`src/rtl/ula_controle_multiciclo.sv`:
```
// Multicycle MIPS-subset control FSM driving the ULA and datapath strobes; outputs are registered
// alongside the state (ir_write is combinational on mem_ready); memory states stall on mem_ready.
module ula_controle_multiciclo #(
   parameter int MEM_TIMEOUT = 0
) (
   input  logic       clk,
   input  logic       rst_n,
   input  logic [5:0] opcode,
   input  logic [5:0] funct,
   input  logic       zero,
   input  logic       mem_ready,
   output logic [3:0] inputULA,
   output logic [1:0] alu_src_a,
   output logic [1:0] alu_src_b,
   output logic       pc_write,
   output logic       pc_write_cond,
   output logic [1:0] pc_source,
   output logic       i_or_d,
   output logic       mem_read,
   output logic       mem_write,
   output logic       ir_write,
   output logic       reg_dst,
   output logic       mem_to_reg,
   output logic       reg_write,
   output logic [3:0] state,
   output logic       illegal
);

   typedef enum logic [3:0] {
      S_IDLE    = 4'd0,
      S_FETCH   = 4'd1,
      S_DECODE  = 4'd2,
      S_EXEC_R  = 4'd3,
      S_ALU_WB  = 4'd4,
      S_ADDR    = 4'd5,
      S_MEM_RD  = 4'd6,
      S_MEM_WB  = 4'd7,
      S_MEM_WR  = 4'd8,
      S_BRANCH  = 4'd9,
      S_JUMP    = 4'd10,
      S_ADDI_WB = 4'd11
   } state_t;

   typedef struct packed {
      logic [3:0] op;
      logic [1:0] src_a;
      logic [1:0] src_b;
      logic       pc_write;
      logic       pc_write_cond;
      logic [1:0] pc_source;
      logic       i_or_d;
      logic       mem_read;
      logic       mem_write;
      logic       reg_dst;
      logic       mem_to_reg;
      logic       reg_write;
   } ctrl_t;

   localparam logic [5:0] OP_R    = 6'b000000;
   localparam logic [5:0] OP_LW   = 6'b100011;
   localparam logic [5:0] OP_SW   = 6'b101011;
   localparam logic [5:0] OP_BEQ  = 6'b000100;
   localparam logic [5:0] OP_J    = 6'b000010;
   localparam logic [5:0] OP_ADDI = 6'b001000;

   localparam logic [3:0] ULA_ADD = 4'b0010;
   localparam logic [3:0] ULA_SUB = 4'b0110;
   localparam logic [3:0] ULA_AND = 4'b0000;
   localparam logic [3:0] ULA_OR  = 4'b0001;
   localparam logic [3:0] ULA_SLT = 4'b0111;

   localparam bit          TO_EN   = (MEM_TIMEOUT > 0);
   localparam logic [15:0] TO_LAST = (MEM_TIMEOUT > 0) ? 16'(MEM_TIMEOUT - 1) : 16'd0;

   // {known, op}
   function automatic logic [4:0] funct_dec(input logic [5:0] f);
      case (f)
         6'b100000: return {1'b1, ULA_ADD};
         6'b100010: return {1'b1, ULA_SUB};
         6'b100100: return {1'b1, ULA_AND};
         6'b100101: return {1'b1, ULA_OR};
         6'b101010: return {1'b1, ULA_SLT};
         default:   return {1'b0, ULA_AND};
      endcase
   endfunction

   function automatic ctrl_t decode(input state_t s, input logic [3:0] rop);
      ctrl_t c;
      c = '0;
      case (s)
         S_FETCH:   begin c.mem_read = 1'b1; c.src_b = 2'b01; c.op = ULA_ADD; end
         S_DECODE:  begin c.pc_write = 1'b1; c.src_a = 2'b10; c.src_b = 2'b11; c.op = ULA_ADD; end
         S_EXEC_R:  begin c.src_a = 2'b01; c.op = rop; end
         S_ALU_WB:  begin c.reg_dst = 1'b1; c.reg_write = 1'b1; end
         S_ADDR:    begin c.src_a = 2'b01; c.src_b = 2'b10; c.op = ULA_ADD; end
         // Memory states keep the address computation alive since outputULA is re-registered each cycle.
         S_MEM_RD:  begin c.src_a = 2'b01; c.src_b = 2'b10; c.op = ULA_ADD; c.i_or_d = 1'b1; c.mem_read = 1'b1; end
         S_MEM_WB:  begin c.mem_to_reg = 1'b1; c.reg_write = 1'b1; end
         S_MEM_WR:  begin c.src_a = 2'b01; c.src_b = 2'b10; c.op = ULA_ADD; c.i_or_d = 1'b1; c.mem_write = 1'b1; end
         S_BRANCH:  begin c.pc_write_cond = 1'b1; c.pc_source = 2'b01; c.src_a = 2'b01; c.op = ULA_SUB; end
         S_JUMP:    begin c.pc_write = 1'b1; c.pc_source = 2'b10; end
         S_ADDI_WB: c.reg_write = 1'b1;
         default:   c = '0;
      endcase
      return c;
   endfunction

   state_t      state_q, state_d;
   ctrl_t       ctrl_q, ctrl_d;
   logic        illegal_q, illegal_d;
   logic [15:0] cnt_q, cnt_d;
   logic [4:0]  rfn;
   logic        waiting, timeout;

   always_comb begin
      rfn       = funct_dec(funct);
      state_d   = state_q;
      illegal_d = 1'b0;
      waiting   = (state_q == S_FETCH) || (state_q == S_MEM_RD) || (state_q == S_MEM_WR);
      timeout   = TO_EN && waiting && (cnt_q == TO_LAST) && !mem_ready;
      case (state_q)
         S_IDLE:   state_d = S_FETCH;
         S_FETCH:  if (mem_ready) state_d = S_DECODE;
         S_DECODE: begin
            case (opcode)
               OP_R:                   state_d = S_EXEC_R;
               OP_LW, OP_SW, OP_ADDI:  state_d = S_ADDR;
               OP_BEQ:                 state_d = S_BRANCH;
               OP_J:                   state_d = S_JUMP;
               default: begin state_d = S_FETCH; illegal_d = 1'b1; end
            endcase
         end
         S_EXEC_R: begin
            if (rfn[4]) state_d = S_ALU_WB;
            else begin state_d = S_FETCH; illegal_d = 1'b1; end
         end
         S_ADDR: begin
            case (opcode)
               OP_LW:   state_d = S_MEM_RD;
               OP_SW:   state_d = S_MEM_WR;
               OP_ADDI: state_d = S_ADDI_WB;
               default: begin state_d = S_FETCH; illegal_d = 1'b1; end
            endcase
         end
         S_MEM_RD: if (mem_ready) state_d = S_MEM_WB;
         S_MEM_WR: if (mem_ready) state_d = S_FETCH;
         S_ALU_WB, S_MEM_WB, S_BRANCH, S_JUMP, S_ADDI_WB: state_d = S_FETCH;
         default: begin state_d = S_FETCH; illegal_d = 1'b1; end
      endcase
      if (timeout) begin
         state_d   = S_FETCH;
         illegal_d = 1'b1;
      end
      // A timeout re-enters S_FETCH, which must restart the count like any other state change.
      cnt_d  = (!waiting || timeout || (state_d != state_q)) ? 16'd0 : cnt_q + 16'd1;
      ctrl_d = decode(state_d, rfn[3:0]);
   end

   always_ff @(posedge clk or negedge rst_n) begin
      if (!rst_n) begin
         state_q   <= S_IDLE;
         ctrl_q    <= '0;
         illegal_q <= 1'b0;
         cnt_q     <= 16'd0;
      end else begin
         state_q   <= state_d;
         ctrl_q    <= ctrl_d;
         illegal_q <= illegal_d;
         cnt_q     <= cnt_d;
      end
   end

   assign inputULA      = ctrl_q.op;
   assign alu_src_a     = ctrl_q.src_a;
   assign alu_src_b     = ctrl_q.src_b;
   assign pc_write      = ctrl_q.pc_write;
   assign pc_write_cond = ctrl_q.pc_write_cond;
   assign pc_source     = ctrl_q.pc_source;
   assign i_or_d        = ctrl_q.i_or_d;
   assign mem_read      = ctrl_q.mem_read;
   assign mem_write     = ctrl_q.mem_write;
   assign reg_dst       = ctrl_q.reg_dst;
   assign mem_to_reg    = ctrl_q.mem_to_reg;
   assign reg_write     = ctrl_q.reg_write;
   assign ir_write      = (state_q == S_FETCH) && mem_ready;
   assign state         = state_q;
   assign illegal       = illegal_q;

endmodule

```
`config.mk`:
```
export PLATFORM = asap7
export DESIGN_NAME = ula_controle_multiciclo
export DESIGN_NICKNAME = d
export VERILOG_FILES = /design/src/rtl/ula_controle_multiciclo.sv
export SDC_FILE = /design/constraint.sdc
export NUM_CORES = 1
export LEC_CHECK = 0
export BUFFER_PORTS_ARGS = -buffer_cell BUFx4_ASAP7_75t_R
export CAP_MARGIN = 10
export CELL_PAD_IN_SITES_DETAIL_PLACEMENT = 1
export CELL_PAD_IN_SITES_GLOBAL_PLACEMENT = 2
export CORE_ASPECT_RATIO = 0.5
export CORE_UTILIZATION = 30
export CORNER = TC
export CTS_CLUSTER_DIAMETER = 25
export DETAILED_ROUTE_END_ITERATION = 8
export GPL_TIMING_DRIVEN = 0
export PLACE_DENSITY_LB_ADDON = 0.1
export REMOVE_ABC_BUFFERS = 1
export SLEW_MARGIN = 30
export SYNTH_ARGS = -nofsm -noshare
export SYNTH_HDL_FRONTEND = slang
export SYNTH_SLANG_ARGS = --single-unit
```
`constraint.sdc`:
```
# times in ps, capacitances in fF
create_clock -name clk -period 320 [get_ports clk]
set_input_delay 64 -clock clk [delete_from_list [all_inputs] [get_ports clk]]
set_output_delay 64 -clock clk [all_outputs]
set_load 2 [all_outputs]
```
After elaboration in Yosys (flattened, before gate mapping) --
Index checks and enable logic that the tools add are counted.
Storage, ports and cells: flip-flop bits (word level) 23, input bits 16, output and inout bits 24
Operators by class: equal/unequal tests 32, multiplexer cells 24, reduce and logical (&&, ||, !) cells 13
Operator list (count):
- $eq 6x6->1 const B | 7
- $eq 4x3->1 const B | 8
- $eq 4x4->1 const B | 8
- $pmux 5 s5 | 1
- $pmux 4 s3 | 2
- $pmux 4 s6 | 1
- $eq 4x2->1 const B | 4
- $pmux 4 s4 | 1
- $mux 4 | 3
- $mux 1 | 11
- $reduce_or 5->1 | 2
- $reduce_or 3->1 | 3
- $reduce_or 9->1 | 1
- $eq 4x1->1 const B | 2
- $pmux 2 s2 | 2
- $eq 6x2->1 const B | 1
- $eq 6x3->1 const B | 1
- $eq 6x4->1 const B | 1
- $logic_not 6->1 | 1
- $pmux 2 s3 | 1
- $reduce_or 2->1 | 3
- $reduce_or 6->1 | 1
- $logic_not 4->1 | 1
- $pmux 1 s4 | 1
- 2 further kinds | 2

Logic depth before layout (Yosys ltp) --
Gate-level depths: netlist (run 1).
depth after elaboration 7, depth in mapped cells 7, gate-level depth less buffers 6

Least setup slack after synthesis (run 1) --
OpenSTA, ideal clock, no wires.
path kind register to register, start register state_q[2], in the netlist state[2], end register ctrl_q, in the netlist inputULA[1], data arrival time 301.8 ps, setup slack 9.8 ps, cell stages (with the launch flop) 8, path buffers 1, period minus slack after synthesis 310.2 ps, cells stage by stage DFFASRHQNx1 > BUFx6f > OR2x2 > OR3x1 > OR4x1 > AND5x1 > OA211x2 > OR4x1
RTL lines:
- start: declaration | RTL line 108 | state_t state_q, state_d;
- start signal: assignment | RTL line 166 | state_q <= state_d;
- end signal: assignment | RTL line 167 | ctrl_q <= ctrl_d;
- end: declaration | RTL line 109 | ctrl_t ctrl_q, ctrl_d;

==> impl_metrics.csv, run 1 <==
group,metric,value,unit
sta,hold_violations,0,
synth,ys_seq_elements,21,
cells_and_area,drive_gt1_share,37.0,%
floorplanning,die_x,13.3,µm
worst_setup_path,cp-end-kind,"flip-flop",
cells_and_area,fin_area,26.4,µm²
worst_hold_path,hold_path_class,"in2async",
synth,synth_cell_types,28,
floorplanning,initial_core_util,31.5,%
placement,pre_cts_ws,-21.4,ps
floorplanning,core-area,60.7,µm²
synth,syn_area,19.1,µm²
worst_setup_path,crit_path_max_fanout,4,
cells_and_area,fill_cells,409,
worst_setup_path,worstPathRequired,366,ps
sta,finalCriticalPeriod,316,ps
outcome,status,"completed",
cells_and_area,area_growth,37.8,%
worst_setup_path,rr_worst_depth,6,
synth,syn_inst,150,
sta,maxSlewViolCount,0,
sta,fmax,3.17,GHz
synth,synth_comb_area_leader,"simple AND/OR/NAND/NOR gates",
route,drc_errors,0,
placement,place_area,24.5,µm²
clocking,numCtsBuffers,3,
floorplanning,ioPinCount,40,
synth,synth_top_area_share,41.6,%
route,antenna_left,0,
clocking,clock-sinks,21,
cells_and_area,largest_register_ffs,4,
pwr,finalPower,0.302,mW
sta,tightest_slew,50.9,ps
clocking,htree_levels,1,
global_routing,grt_pass1_wl,698,µm
sta,setup_viol,0,
route,vias_per_cell,5.92,
synth,yosys.area_share.simple,31.9,%
pwr,peakVddDrop,6.15,mV
global_routing,track_usage,5.27,%
cells_and_area,antenna_cells,0,
sta,max_slew_margin,84.1,%
synth,yosysMostFrequentCell,"INVx1",
synth,synth_top_area_cell,"DFFASRHQNx1",
synth,yosysWarnings,1,
synth,synth.avg_cell_area,0.128,µm²
clocking,cts_tree,"built",
pwr,p_leak,22.3,nW
global_routing,grt_start_max_net_pins,22,
worst_setup_path,rrSetupSlack,4,ps
global_routing,grt_overflow_total,0,
route,firstDrtPassIters,2,
worst_setup_path,cp_data_arrival_time,362,ps
route,vias,1534,
worst_setup_path,reg2reg_from,"state[2]$_DFF_PN0_",
clocking,cts_root_buffer,"BUFx4",
synth,synth_area_leaders,"DFFASRHQNx1, INVx1, OR4x1",
route,drtIter0Drc,30,
sta,post-route-period-util,98.7,%
placement,numPortBuffers,37,
route,drt-total-wl,421,µm
placement,dp_hpwl,339,µm
cells_and_area,fin_nets,236,
synth,yosysSeqAreaShare,41.6,%
worst_setup_path,start_kind,"flip-flop",
global_routing,grt_pass1_vias,1483,
cells_and_area,layout.cells.non_filler,259,
worst_setup_path,r2r-end,"inputULA[1]$_DFF_PN0_",
synth,synth_ff_type,"DFFASRHQNx1",
floorplanning,dieArea,102,µm²
clocking,clock_latency,51,ps
pwr,p_per_area,11500,nW/µm²
sta,setup_ws,4.17,ps
floorplanning,row_count,20,
sta,fin_tns_setup,0,ps
sta,rsz0062_at_grt,"true",
synth,ys_top_cells_by_count,"INVx1, DFFASRHQNx1, NAND2x1",
placement,dpl.cell_count,242,
sta,fin_skew,2.59,ps
placement,place_congestion,0.521,
clocking,path_clk_slew,22,ps
synth,synthArstFlopShare,100,%
clocking,clk_path_buf_depth,2,
synth,synthAdderAreaFrac,0,%
synth,synth_compound_area_share,16.0,%
synth,synth-xor-area-share,0.838,%
route,wl_per_cell,1.63,µm
worst_setup_path,critPathKind,"reg2reg",
flow_run,cap_violations,0,
floorplanning,die_y,7.65,µm
==> layout make-up <==
cell class,count,area (µm²),area share [%]
tap,40,1.17,4.42
multi-input combinational,92,9.56,36.3
timing repair buffer,50,4.97,18.9
clock buffer,4,0.379,1.44
tie,22,0.962,3.65
sequential,21,7.96,30.2
inverter,30,1.36,5.14
==> worst max-delay path, cell delays in order, from the launching register on <==
cell	delay, ps
DFFASRHQNx1	78
OR2x2	33
OR5x1	63
AND3x1	31
AO22x1	28
OA211x2	37
OR4x1	39
==> report_power, final <==
part	total (mW)	leakage, nW	switching (mW)	internal [mW]
Combinational	0.172	18.6	0.0846	0.0873
Clock	0.0419	0.426	0.0218	0.0201
Sequential	0.0882	3.24	0.00764	0.0806
==> layer usage <==
metal  vias to the layer above  wire, µm  GRT usage [%]
M2                         820       205           14.1
M3                          73       173           8.84
M6                           0         0              0
M1                         622         -              -
M7                           -         0              0
M4                          19        26           1.20
M5                           0        15           1.86
==> repair_timing <==
| item | CTS | global route |
|---|---|---|
| gates resized for setup | 4 | 3 |
| hold buffers | 0 | 0 |
| pin swaps | 4 | 5 |
| setup buffers | 8 | 5 |
| setup endpoints to repair | 9 | 5 |
==> worst max path at each step <==
stage / startpoint / end
floorplan: state[2]$_DFF_PN0_ / inputULA[1]$_DFF_PN0_
global placement: state[2]$_DFF_PN0_ / inputULA[1]$_DFF_PN0_
detailed placement: opcode[1] / inputULA[0]$_DFF_PN0_
CTS: state[2]$_DFF_PN0_ / ir_write
global route: state[2]$_DFF_PN0_ / inputULA[1]$_DFF_PN0_
finish: state[2]$_DFF_PN0_ / inputULA[1]$_DFF_PN0_
==> cell usage in the layout, fill, tap and decap left out, types with 2 or more instances in the layout <==
master	synthesis	routed
NOR2x1	5	5
OR3x1	7	7
DFFASRHQNx1	21	21
INVx1	30	28
AND2x2	6	6
AND3x1	9	9
TIEHIx1	1	21
OAI21x1	5	5
BUFx3	1	12
OR5x1	2	2
NAND2x1	11	10
AND4x1	4	4
OR2x2	4	4
OA211x2	4	4
AO21x1	7	7
BUFx4	0	40
NAND3x1	4	4
OA21x2	7	7
OR4x1	10	9
==> cell families (layout without fill, tap and decap cells) <==
kind of cell,after synthesis,count (layout)
buffers and inverters,35,84
AND/OR/NAND/NOR,63,63
flip-flops,21,21
XOR/XNOR,1,1
AO/OA/AOI/OAI,28,28
other,2,22
==> per-stage QoR <==
stage | hold WS [ps] | utilization (%)
2_1_floorplan | 42.8 | -
3_3_place_gp | 74.2 | 40.4
3_5_place_dp | 74.7 | 40.4
4_1_cts | 14.9 | 42.6
5_1_grt | 13.6 | 43.5
6_report | 14.0 | 43.5
No activity file was read; power rests on OpenSTA's default activity.
==> run 2: changes to the inputs <==
--- a/config.mk
+++ b/config.mk
@@ -12,10 +12,11 @@
 export CORE_ASPECT_RATIO = 0.5
 export CORE_UTILIZATION = 30
 export CORNER = TC
+export CTS_BUF_LIST = BUFx16f_ASAP7_75t_R
 export CTS_CLUSTER_DIAMETER = 25
 export DETAILED_ROUTE_END_ITERATION = 8
 export GPL_TIMING_DRIVEN = 0
-export PLACE_DENSITY_LB_ADDON = 0.1
+export PLACE_DENSITY = 0.79
 export REMOVE_ABC_BUFFERS = 1
 export SLEW_MARGIN = 30
 export SYNTH_ARGS = -nofsm -noshare
==> run 2 against run 1 <==
Non-clock buffer count shrank 1. Critical endpoint unchanged. Clock skew fell by 1.2 ps. Die area did not move. Via count fell by 0.20%. Setup slack got worse by 2.1 ps. Global-route usage rose by 0.18 points. First-iteration DRC count down 43%. Final cell count decreased by 0.39%. Fmax down 0.66%. Critical path depth unchanged.
==> impl_metrics.csv, run 2 (synthesis results as in run 1) <==
group,metric,value,unit
sta,rsz0062_at_grt,"true",
worst_hold_path,hold_path_class,"in2async",
sta,hold_violations,0,
clocking,clk_path_buf_depth,2,
clocking,numCtsBuffers,3,
pwr,p_leak,23.5,nW
floorplanning,die_x,13.3,µm
cells_and_area,drive_gt1_share,35.8,%
cells_and_area,fill_cells,419,
placement,numPortBuffers,37,
placement,dp_hpwl,350,µm
floorplanning,dieArea,102,µm²
pwr,p_per_area,13000,nW/µm²
route,wl_per_cell,1.66,µm
route,firstDrtPassIters,4,
route,drt-m2-wl,196,µm
cells_and_area,fin_nets,235,
sta,fin_skew,1.35,ps
global_routing,grt_pass1_wl,726,µm
pwr,finalPower,0.351,mW
flow_run,cap_violations,0,
worst_setup_path,rrSetupSlack,2,ps
cells_and_area,final_common_cell,"BUFx4",
sta,tightest_slew,61.8,ps
floorplanning,initial_core_util,31.5,%
global_routing,grt_overflow_total,0,
placement,place_congestion,0.528,
pwr,p_comb_share,48.2,%
route,drc_errors,0,
pwr,intPower,0.231,mW
sta,fmax,3.15,GHz
route,vias_per_cell,5.93,
floorplanning,row_count,20,
sta,finalCriticalPeriod,318,ps
cells_and_area,antenna_cells,0,
sta,post-route-period-util,99.4,%
floorplanning,die_y,7.65,µm
clocking,cts_root_buffer,"BUFx16f",
worst_setup_path,critPathKind,"reg2reg",
global_routing,grt_start_max_net_pins,22,
route,drt-total-wl,428,µm
worst_setup_path,crit_path_max_fanout,6,
pwr,swShare,34.1,%
clocking,clock-sinks,21,
worst_setup_path,endpoint,"inputULA[1]$_DFF_PN0_",
cells_and_area,fin_area,26.9,µm²
route,wl_m3,184,µm
pwr,peakVddDrop,6.37,mV
global_routing,grt_pass1_vias,1534,
clocking,htree_levels,1,
worst_setup_path,reg2reg_from,"state[2]$_DFF_PN0_",
floorplanning,core-area,60.7,µm²
worst_setup_path,start_kind,"flip-flop",
outcome,status,"completed",
floorplanning,ioPinCount,40,
worst_setup_path,crit_path_start,"state[2]$_DFF_PN0_",
route,antenna_left,0,
worst_setup_path,r2r-end,"inputULA[1]$_DFF_PN0_",
worst_setup_path,worstPathRequired,349,ps
cells_and_area,final_cell_mix,"BUFx4, INVx1, DFFASRHQNx1, TIEHIx1",
route,route.m4.wl,25,µm
pwr,p_switching,0.120,mW
sta,maxSlewViolCount,0,
cells_and_area,largest_register_ffs,4,
sta,setup_viol,0,
route,drtIter0Drc,17,
clocking,path_clk_slew,10,ps
clocking,clock_latency,36,ps
worst_setup_path,rr_worst_depth,6,
route,vias,1531,
global_routing,track_usage,5.44,%
clocking,cts_tree,"built",
worst_setup_path,cp_data_arrival_time,347,ps
placement,place_area,24.5,µm²
worst_setup_path,cp-end-kind,"flip-flop",
pwr,pwr-share-seq,25.2,%
sta,max_slew_margin,80.7,%
pwr,clock_power_share,26.6,%
cells_and_area,fin_util,44.4,%
cells_and_area,area_growth,40.8,%
==> run 2: cell types whose count changed in the layout (fill, tap and decap cells not counted), sizes merged <==
cell / change
INV: +1
BUF: -2
==> run 2: per-layer routing <==
metal  track usage, %  part of all wire [%]  up-vias
M1                  -                     -      620
M2               13.8                    46      818
M3               9.63                    43       71
M4               1.05                   5.8       22
M5               2.37                   5.1        0
M6                  0                     0        0
M7                  0                     0        -
==> run 2: power by group through the flow <==
stage | combinational (mW) | clock [mW] | sequential (mW)
6_report | 0.169 | 0.0933 | 0.0883
3_3_place_gp | 0.148 | 0 | 0.0944
4_1_cts | 0.170 | 0.0939 | 0.0885
3_5_place_dp | 0.150 | 0 | 0.0941
5_1_grt | 0.179 | 0.0965 | 0.0891
2_1_floorplan | 0.0999 | 0 | 0.0920
==> run 2: worst min path at each step <==
stage | from | to | slack (ps) | cells after the start
3_3_place_gp | rst_n | inputULA[0]$_DFF_PN0_ | 74 | 1
4_1_cts | rst_n | state[2]$_DFF_PN0_ | 38 | 1
3_5_place_dp | rst_n | state[1]$_DFF_PN0_ | 75 | 1
2_1_floorplan | rst_n | alu_src_a[0]$_DFF_PN0_ | 43 | 0
6_report | rst_n | state[1]$_DFF_PN0_ | 37 | 1
5_1_grt | rst_n | state[2]$_DFF_PN0_ | 37 | 1
==> run 2: layout make-up <==
cell class              count  area, µm²  area share (%)
clock buffers               3      0.962            3.57
flip-flops and latches     21       7.96            29.6
repair buffers             49       4.94            18.4
well taps                  40       1.17            4.33
inverters                  30       1.33            4.93
multi-input cells          92       9.56            35.5
clock inverters             1     0.0437           0.162
tie cells                  22      0.962            3.57
==> run 2: repair_timing <==
action,in CTS,in global routing
endpoints found under the setup margin,9,6
hold buffers,0,0
setup buffers,10,2
gates resized for setup,2,2
pin swaps,3,5
==> run 2: per-stage QoR <==
stage / hold slack [ps] / setup WS, ps / setup TNS (ps) / cells
3_3_place_gp: 74.5 / -22.3 / -83.4 / 242
3_5_place_dp: 75.0 / -23.5 / -94.3 / 242
5_1_grt: 37.3 / -5.29 / -6.75 / 258
2_1_floorplan: 42.8 / 0.554 / 0 / 165
6_report: 37.3 / 2.06 / 0 / 258
4_1_cts: 37.9 / 0.550 / 0 / 256
==> run 2: worst max-delay path, stage by stage, from the launching register on <==
cell and delay (ps):
DFFASRHQNx1 79, OR2x2 34, OR5x1 62, AND3x1 30, AO22x1 28, OA211x2 37
OR4x1 38
==> run 3: changes to the inputs <==
--- a/config.mk
+++ b/config.mk
@@ -10,13 +10,13 @@
 export CELL_PAD_IN_SITES_DETAIL_PLACEMENT = 1
 export CELL_PAD_IN_SITES_GLOBAL_PLACEMENT = 2
 export CORE_ASPECT_RATIO = 0.5
-export CORE_UTILIZATION = 30
+export CORE_UTILIZATION = 33
 export CORNER = TC
 export CTS_BUF_LIST = BUFx16f_ASAP7_75t_R
 export CTS_CLUSTER_DIAMETER = 25
 export DETAILED_ROUTE_END_ITERATION = 8
 export GPL_TIMING_DRIVEN = 0
-export PLACE_DENSITY = 0.79
+export PLACE_DENSITY = 0.82
 export REMOVE_ABC_BUFFERS = 1
 export SLEW_MARGIN = 30
 export SYNTH_ARGS = -nofsm -noshare
==> constraint.sdc (replaced) <==
# times in ps, capacitances in fF
create_clock -name clk -period 330 [get_ports clk]
set_input_delay 66 -clock clk [delete_from_list [all_inputs] [get_ports clk]]
set_output_delay 66 -clock clk [all_outputs]
set_load 2 [all_outputs]
==> run 3 against run 2 <==
The run now ends with setup timing unresolved. Clock skew increased by 0.73 ps. Final cell count shrank 2.3%. Sequential share of layout area is 0.67 points higher. Fmax fell by 4.2%.
==> impl_metrics.csv, run 3 (synthesis results as in run 1) <==
group,metric,value,unit
route,drtIter0Drc,31,
global_routing,grt_pass1_vias,1503,
sta,fin_skew,2.08,ps
sta,rsz0062_at_grt,"true",
worst_setup_path,cp_slowest_cell,"DFFASRHQNx1",
route,firstDrtPassIters,3,
outcome,status,"finished with violations",
worst_setup_path,crit_path_max_fanout,5,
global_routing,grt_overflow_total,0,
cells_and_area,final_cell_mix,"BUFx4, INVx1, DFFASRHQNx1, TIEHIx1, NAND2x1",
worst_setup_path,rr_worst_depth,6,
floorplanning,ioPinCount,40,
route,drt-m2-wl,191,µm
floorplanning,initial_core_util,34.9,%
sta,maxSlewViolCount,0,
worst_setup_path,crit_top_cell,"OR4x1",
sta,max_slew_margin,82.0,%
clocking,path_clk_slew,11,ps
worst_setup_path,start_kind,"flip-flop",
worst_setup_path,cp_slowest_stage_delay,77,ps
route,drt-total-wl,420,µm
worst_setup_path,cp-end-kind,"flip-flop",
cells_and_area,fin_nets,231,
floorplanning,die_y,7.38,µm
pwr,p_per_area,12700,nW/µm²
cells_and_area,largest_register_ffs,4,
cells_and_area,fin_util,48.0,%
cells_and_area,antenna_cells,0,
route,vias_per_cell,6.13,
pwr,p_leak,22.3,nW
pwr,peakVddDrop,6.66,mV
flow_run,cap_violations,0,
worst_setup_path,path_cells,"OR2x2 -> OR3x1 -> OR4x1 -> AND5x2 -> OA211x2 -> OR4x1",
clocking,cts_hold_buf,0,
placement,dp_hpwl,336,µm
cells_and_area,area_growth,37.7,%
clocking,cts_tree,"built",
clocking,clock-sinks,21,
sta,hold_violations,0,
placement,numPortBuffers,37,
route,route.m4.wl,31,µm
outcome,violations,"setup timing",
sta,finalCriticalPeriod,332,ps
floorplanning,dieArea,94.3,µm²
global_routing,grt_pass1_wl,694,µm
clocking,cts_root_buffer,"BUFx16f",
floorplanning,die_x,12.8,µm
global_routing,grt_start_max_net_pins,22,
sta,setup_ws,-1.81,ps
route,drc_errors,0,
cells_and_area,final_common_cell,"BUFx4",
cells_and_area,drive_gt1_share,33.6,%
clocking,clk_path_buf_depth,2,
cells_and_area,layout.cells.non_filler,252,
route,wl_per_cell,1.67,µm
route,vias,1545,
route,antenna_left,0,
floorplanning,core-area,54.9,µm²
floorplanning,row_count,19,
clocking,htree_levels,1,
sta,fmax,3.01,GHz
sta,setup_viol,1,
worst_setup_path,cp_data_arrival_time,361,ps
worst_setup_path,critPathKind,"reg2reg",
global_routing,track_usage,5.82,%
clocking,numCtsBuffers,3,
placement,dpl.cell_count,240,
sta,fin_tns_setup,-1.81,ps
route,wl_m3,179,µm
worst_setup_path,worstPathRequired,359,ps
sta,tightest_slew,57.6,ps
clocking,clock_latency,36,ps
placement,place_congestion,0.510,
sta,post-route-period-util,101,%
pwr,finalPower,0.335,mW
worst_hold_path,hold_path_class,"in2async",
[run 3: repair_timing]
action / CTS / global route
gates resized for setup: 0 / 2
pin swaps: 0 / 0
setup endpoints to repair: 3 / 3
setup buffers: 7 / 1
[run 3: worst paths after layout]
check                                   endpoint  slack (ps)          startpoint
max in group asynchronous     state[0]$_DFF_PN0_         277               rst_n
min in group clk           inputULA[0]$_DFF_PN0_          71            funct[5]
min reg2reg                 mem_to_reg$_DFF_PN0_         101  state[2]$_DFF_PN0_
max reg2reg                inputULA[1]$_DFF_PN0_          -2  state[2]$_DFF_PN0_
min                         mem_to_reg$_DFF_PN0_          37               rst_n
max                        inputULA[1]$_DFF_PN0_          -2  state[2]$_DFF_PN0_
[run 3: final cells by class]
class / count / area [µm²]
clock inverter: 1 / 0.0437
inverter: 30 / 1.33
tap: 38 / 1.11
tie: 22 / 0.962
timing repair buffer: 45 / 4.48
fill: 386 / 28.5
sequential: 21 / 7.96
clock buffer: 3 / 0.962
multi-input combinational: 92 / 9.49
[run 3: stage by stage]
| stage | setup WS [ps] | instance area (µm²) | hold slack, ps |
|---|---|---|---|
| after floorplan | 10.6 | 19.6 | 44.8 |
| after global placement | -11.4 | 24.4 | 76.4 |
| after detailed placement | -10.2 | 24.4 | 76.7 |
| after CTS | 0.0181 | 26.1 | 39.4 |
| after global routing | -5.31 | 26.3 | 39.0 |
| final | -1.81 | 26.3 | 37.3 |
[run 3: report_power, final]
| group | leakage, nW | switching, mW | internal, mW | total (mW) |
|---|---|---|---|---|
| logic | 17.5 | 0.0800 | 0.0781 | 0.158 |
| clock network | 1.56 | 0.0269 | 0.0635 | 0.0904 |
| registers | 3.24 | 0.00752 | 0.0789 | 0.0864 |
[run 3: worst max-delay path, delay by kind of cell, from the launching register on]
family / cells / cell delay [ps]
AND/OR/NAND/NOR: 5 / 207
flip-flops: 1 / 77
AO/OA/AOI/OAI: 1 / 39
[run 3: routing by layer]
layer / track usage, % / vias up / share of wire, %
M3: 10.6 / 78 / 43
M2: 14.4 / 832 / 45
M4: 1.43 / 23 / 7.4
M7: 0 / - / 0
M5: 2.05 / 0 / 4.0
M6: 0 / 0 / 0
M1: - / 612 / -
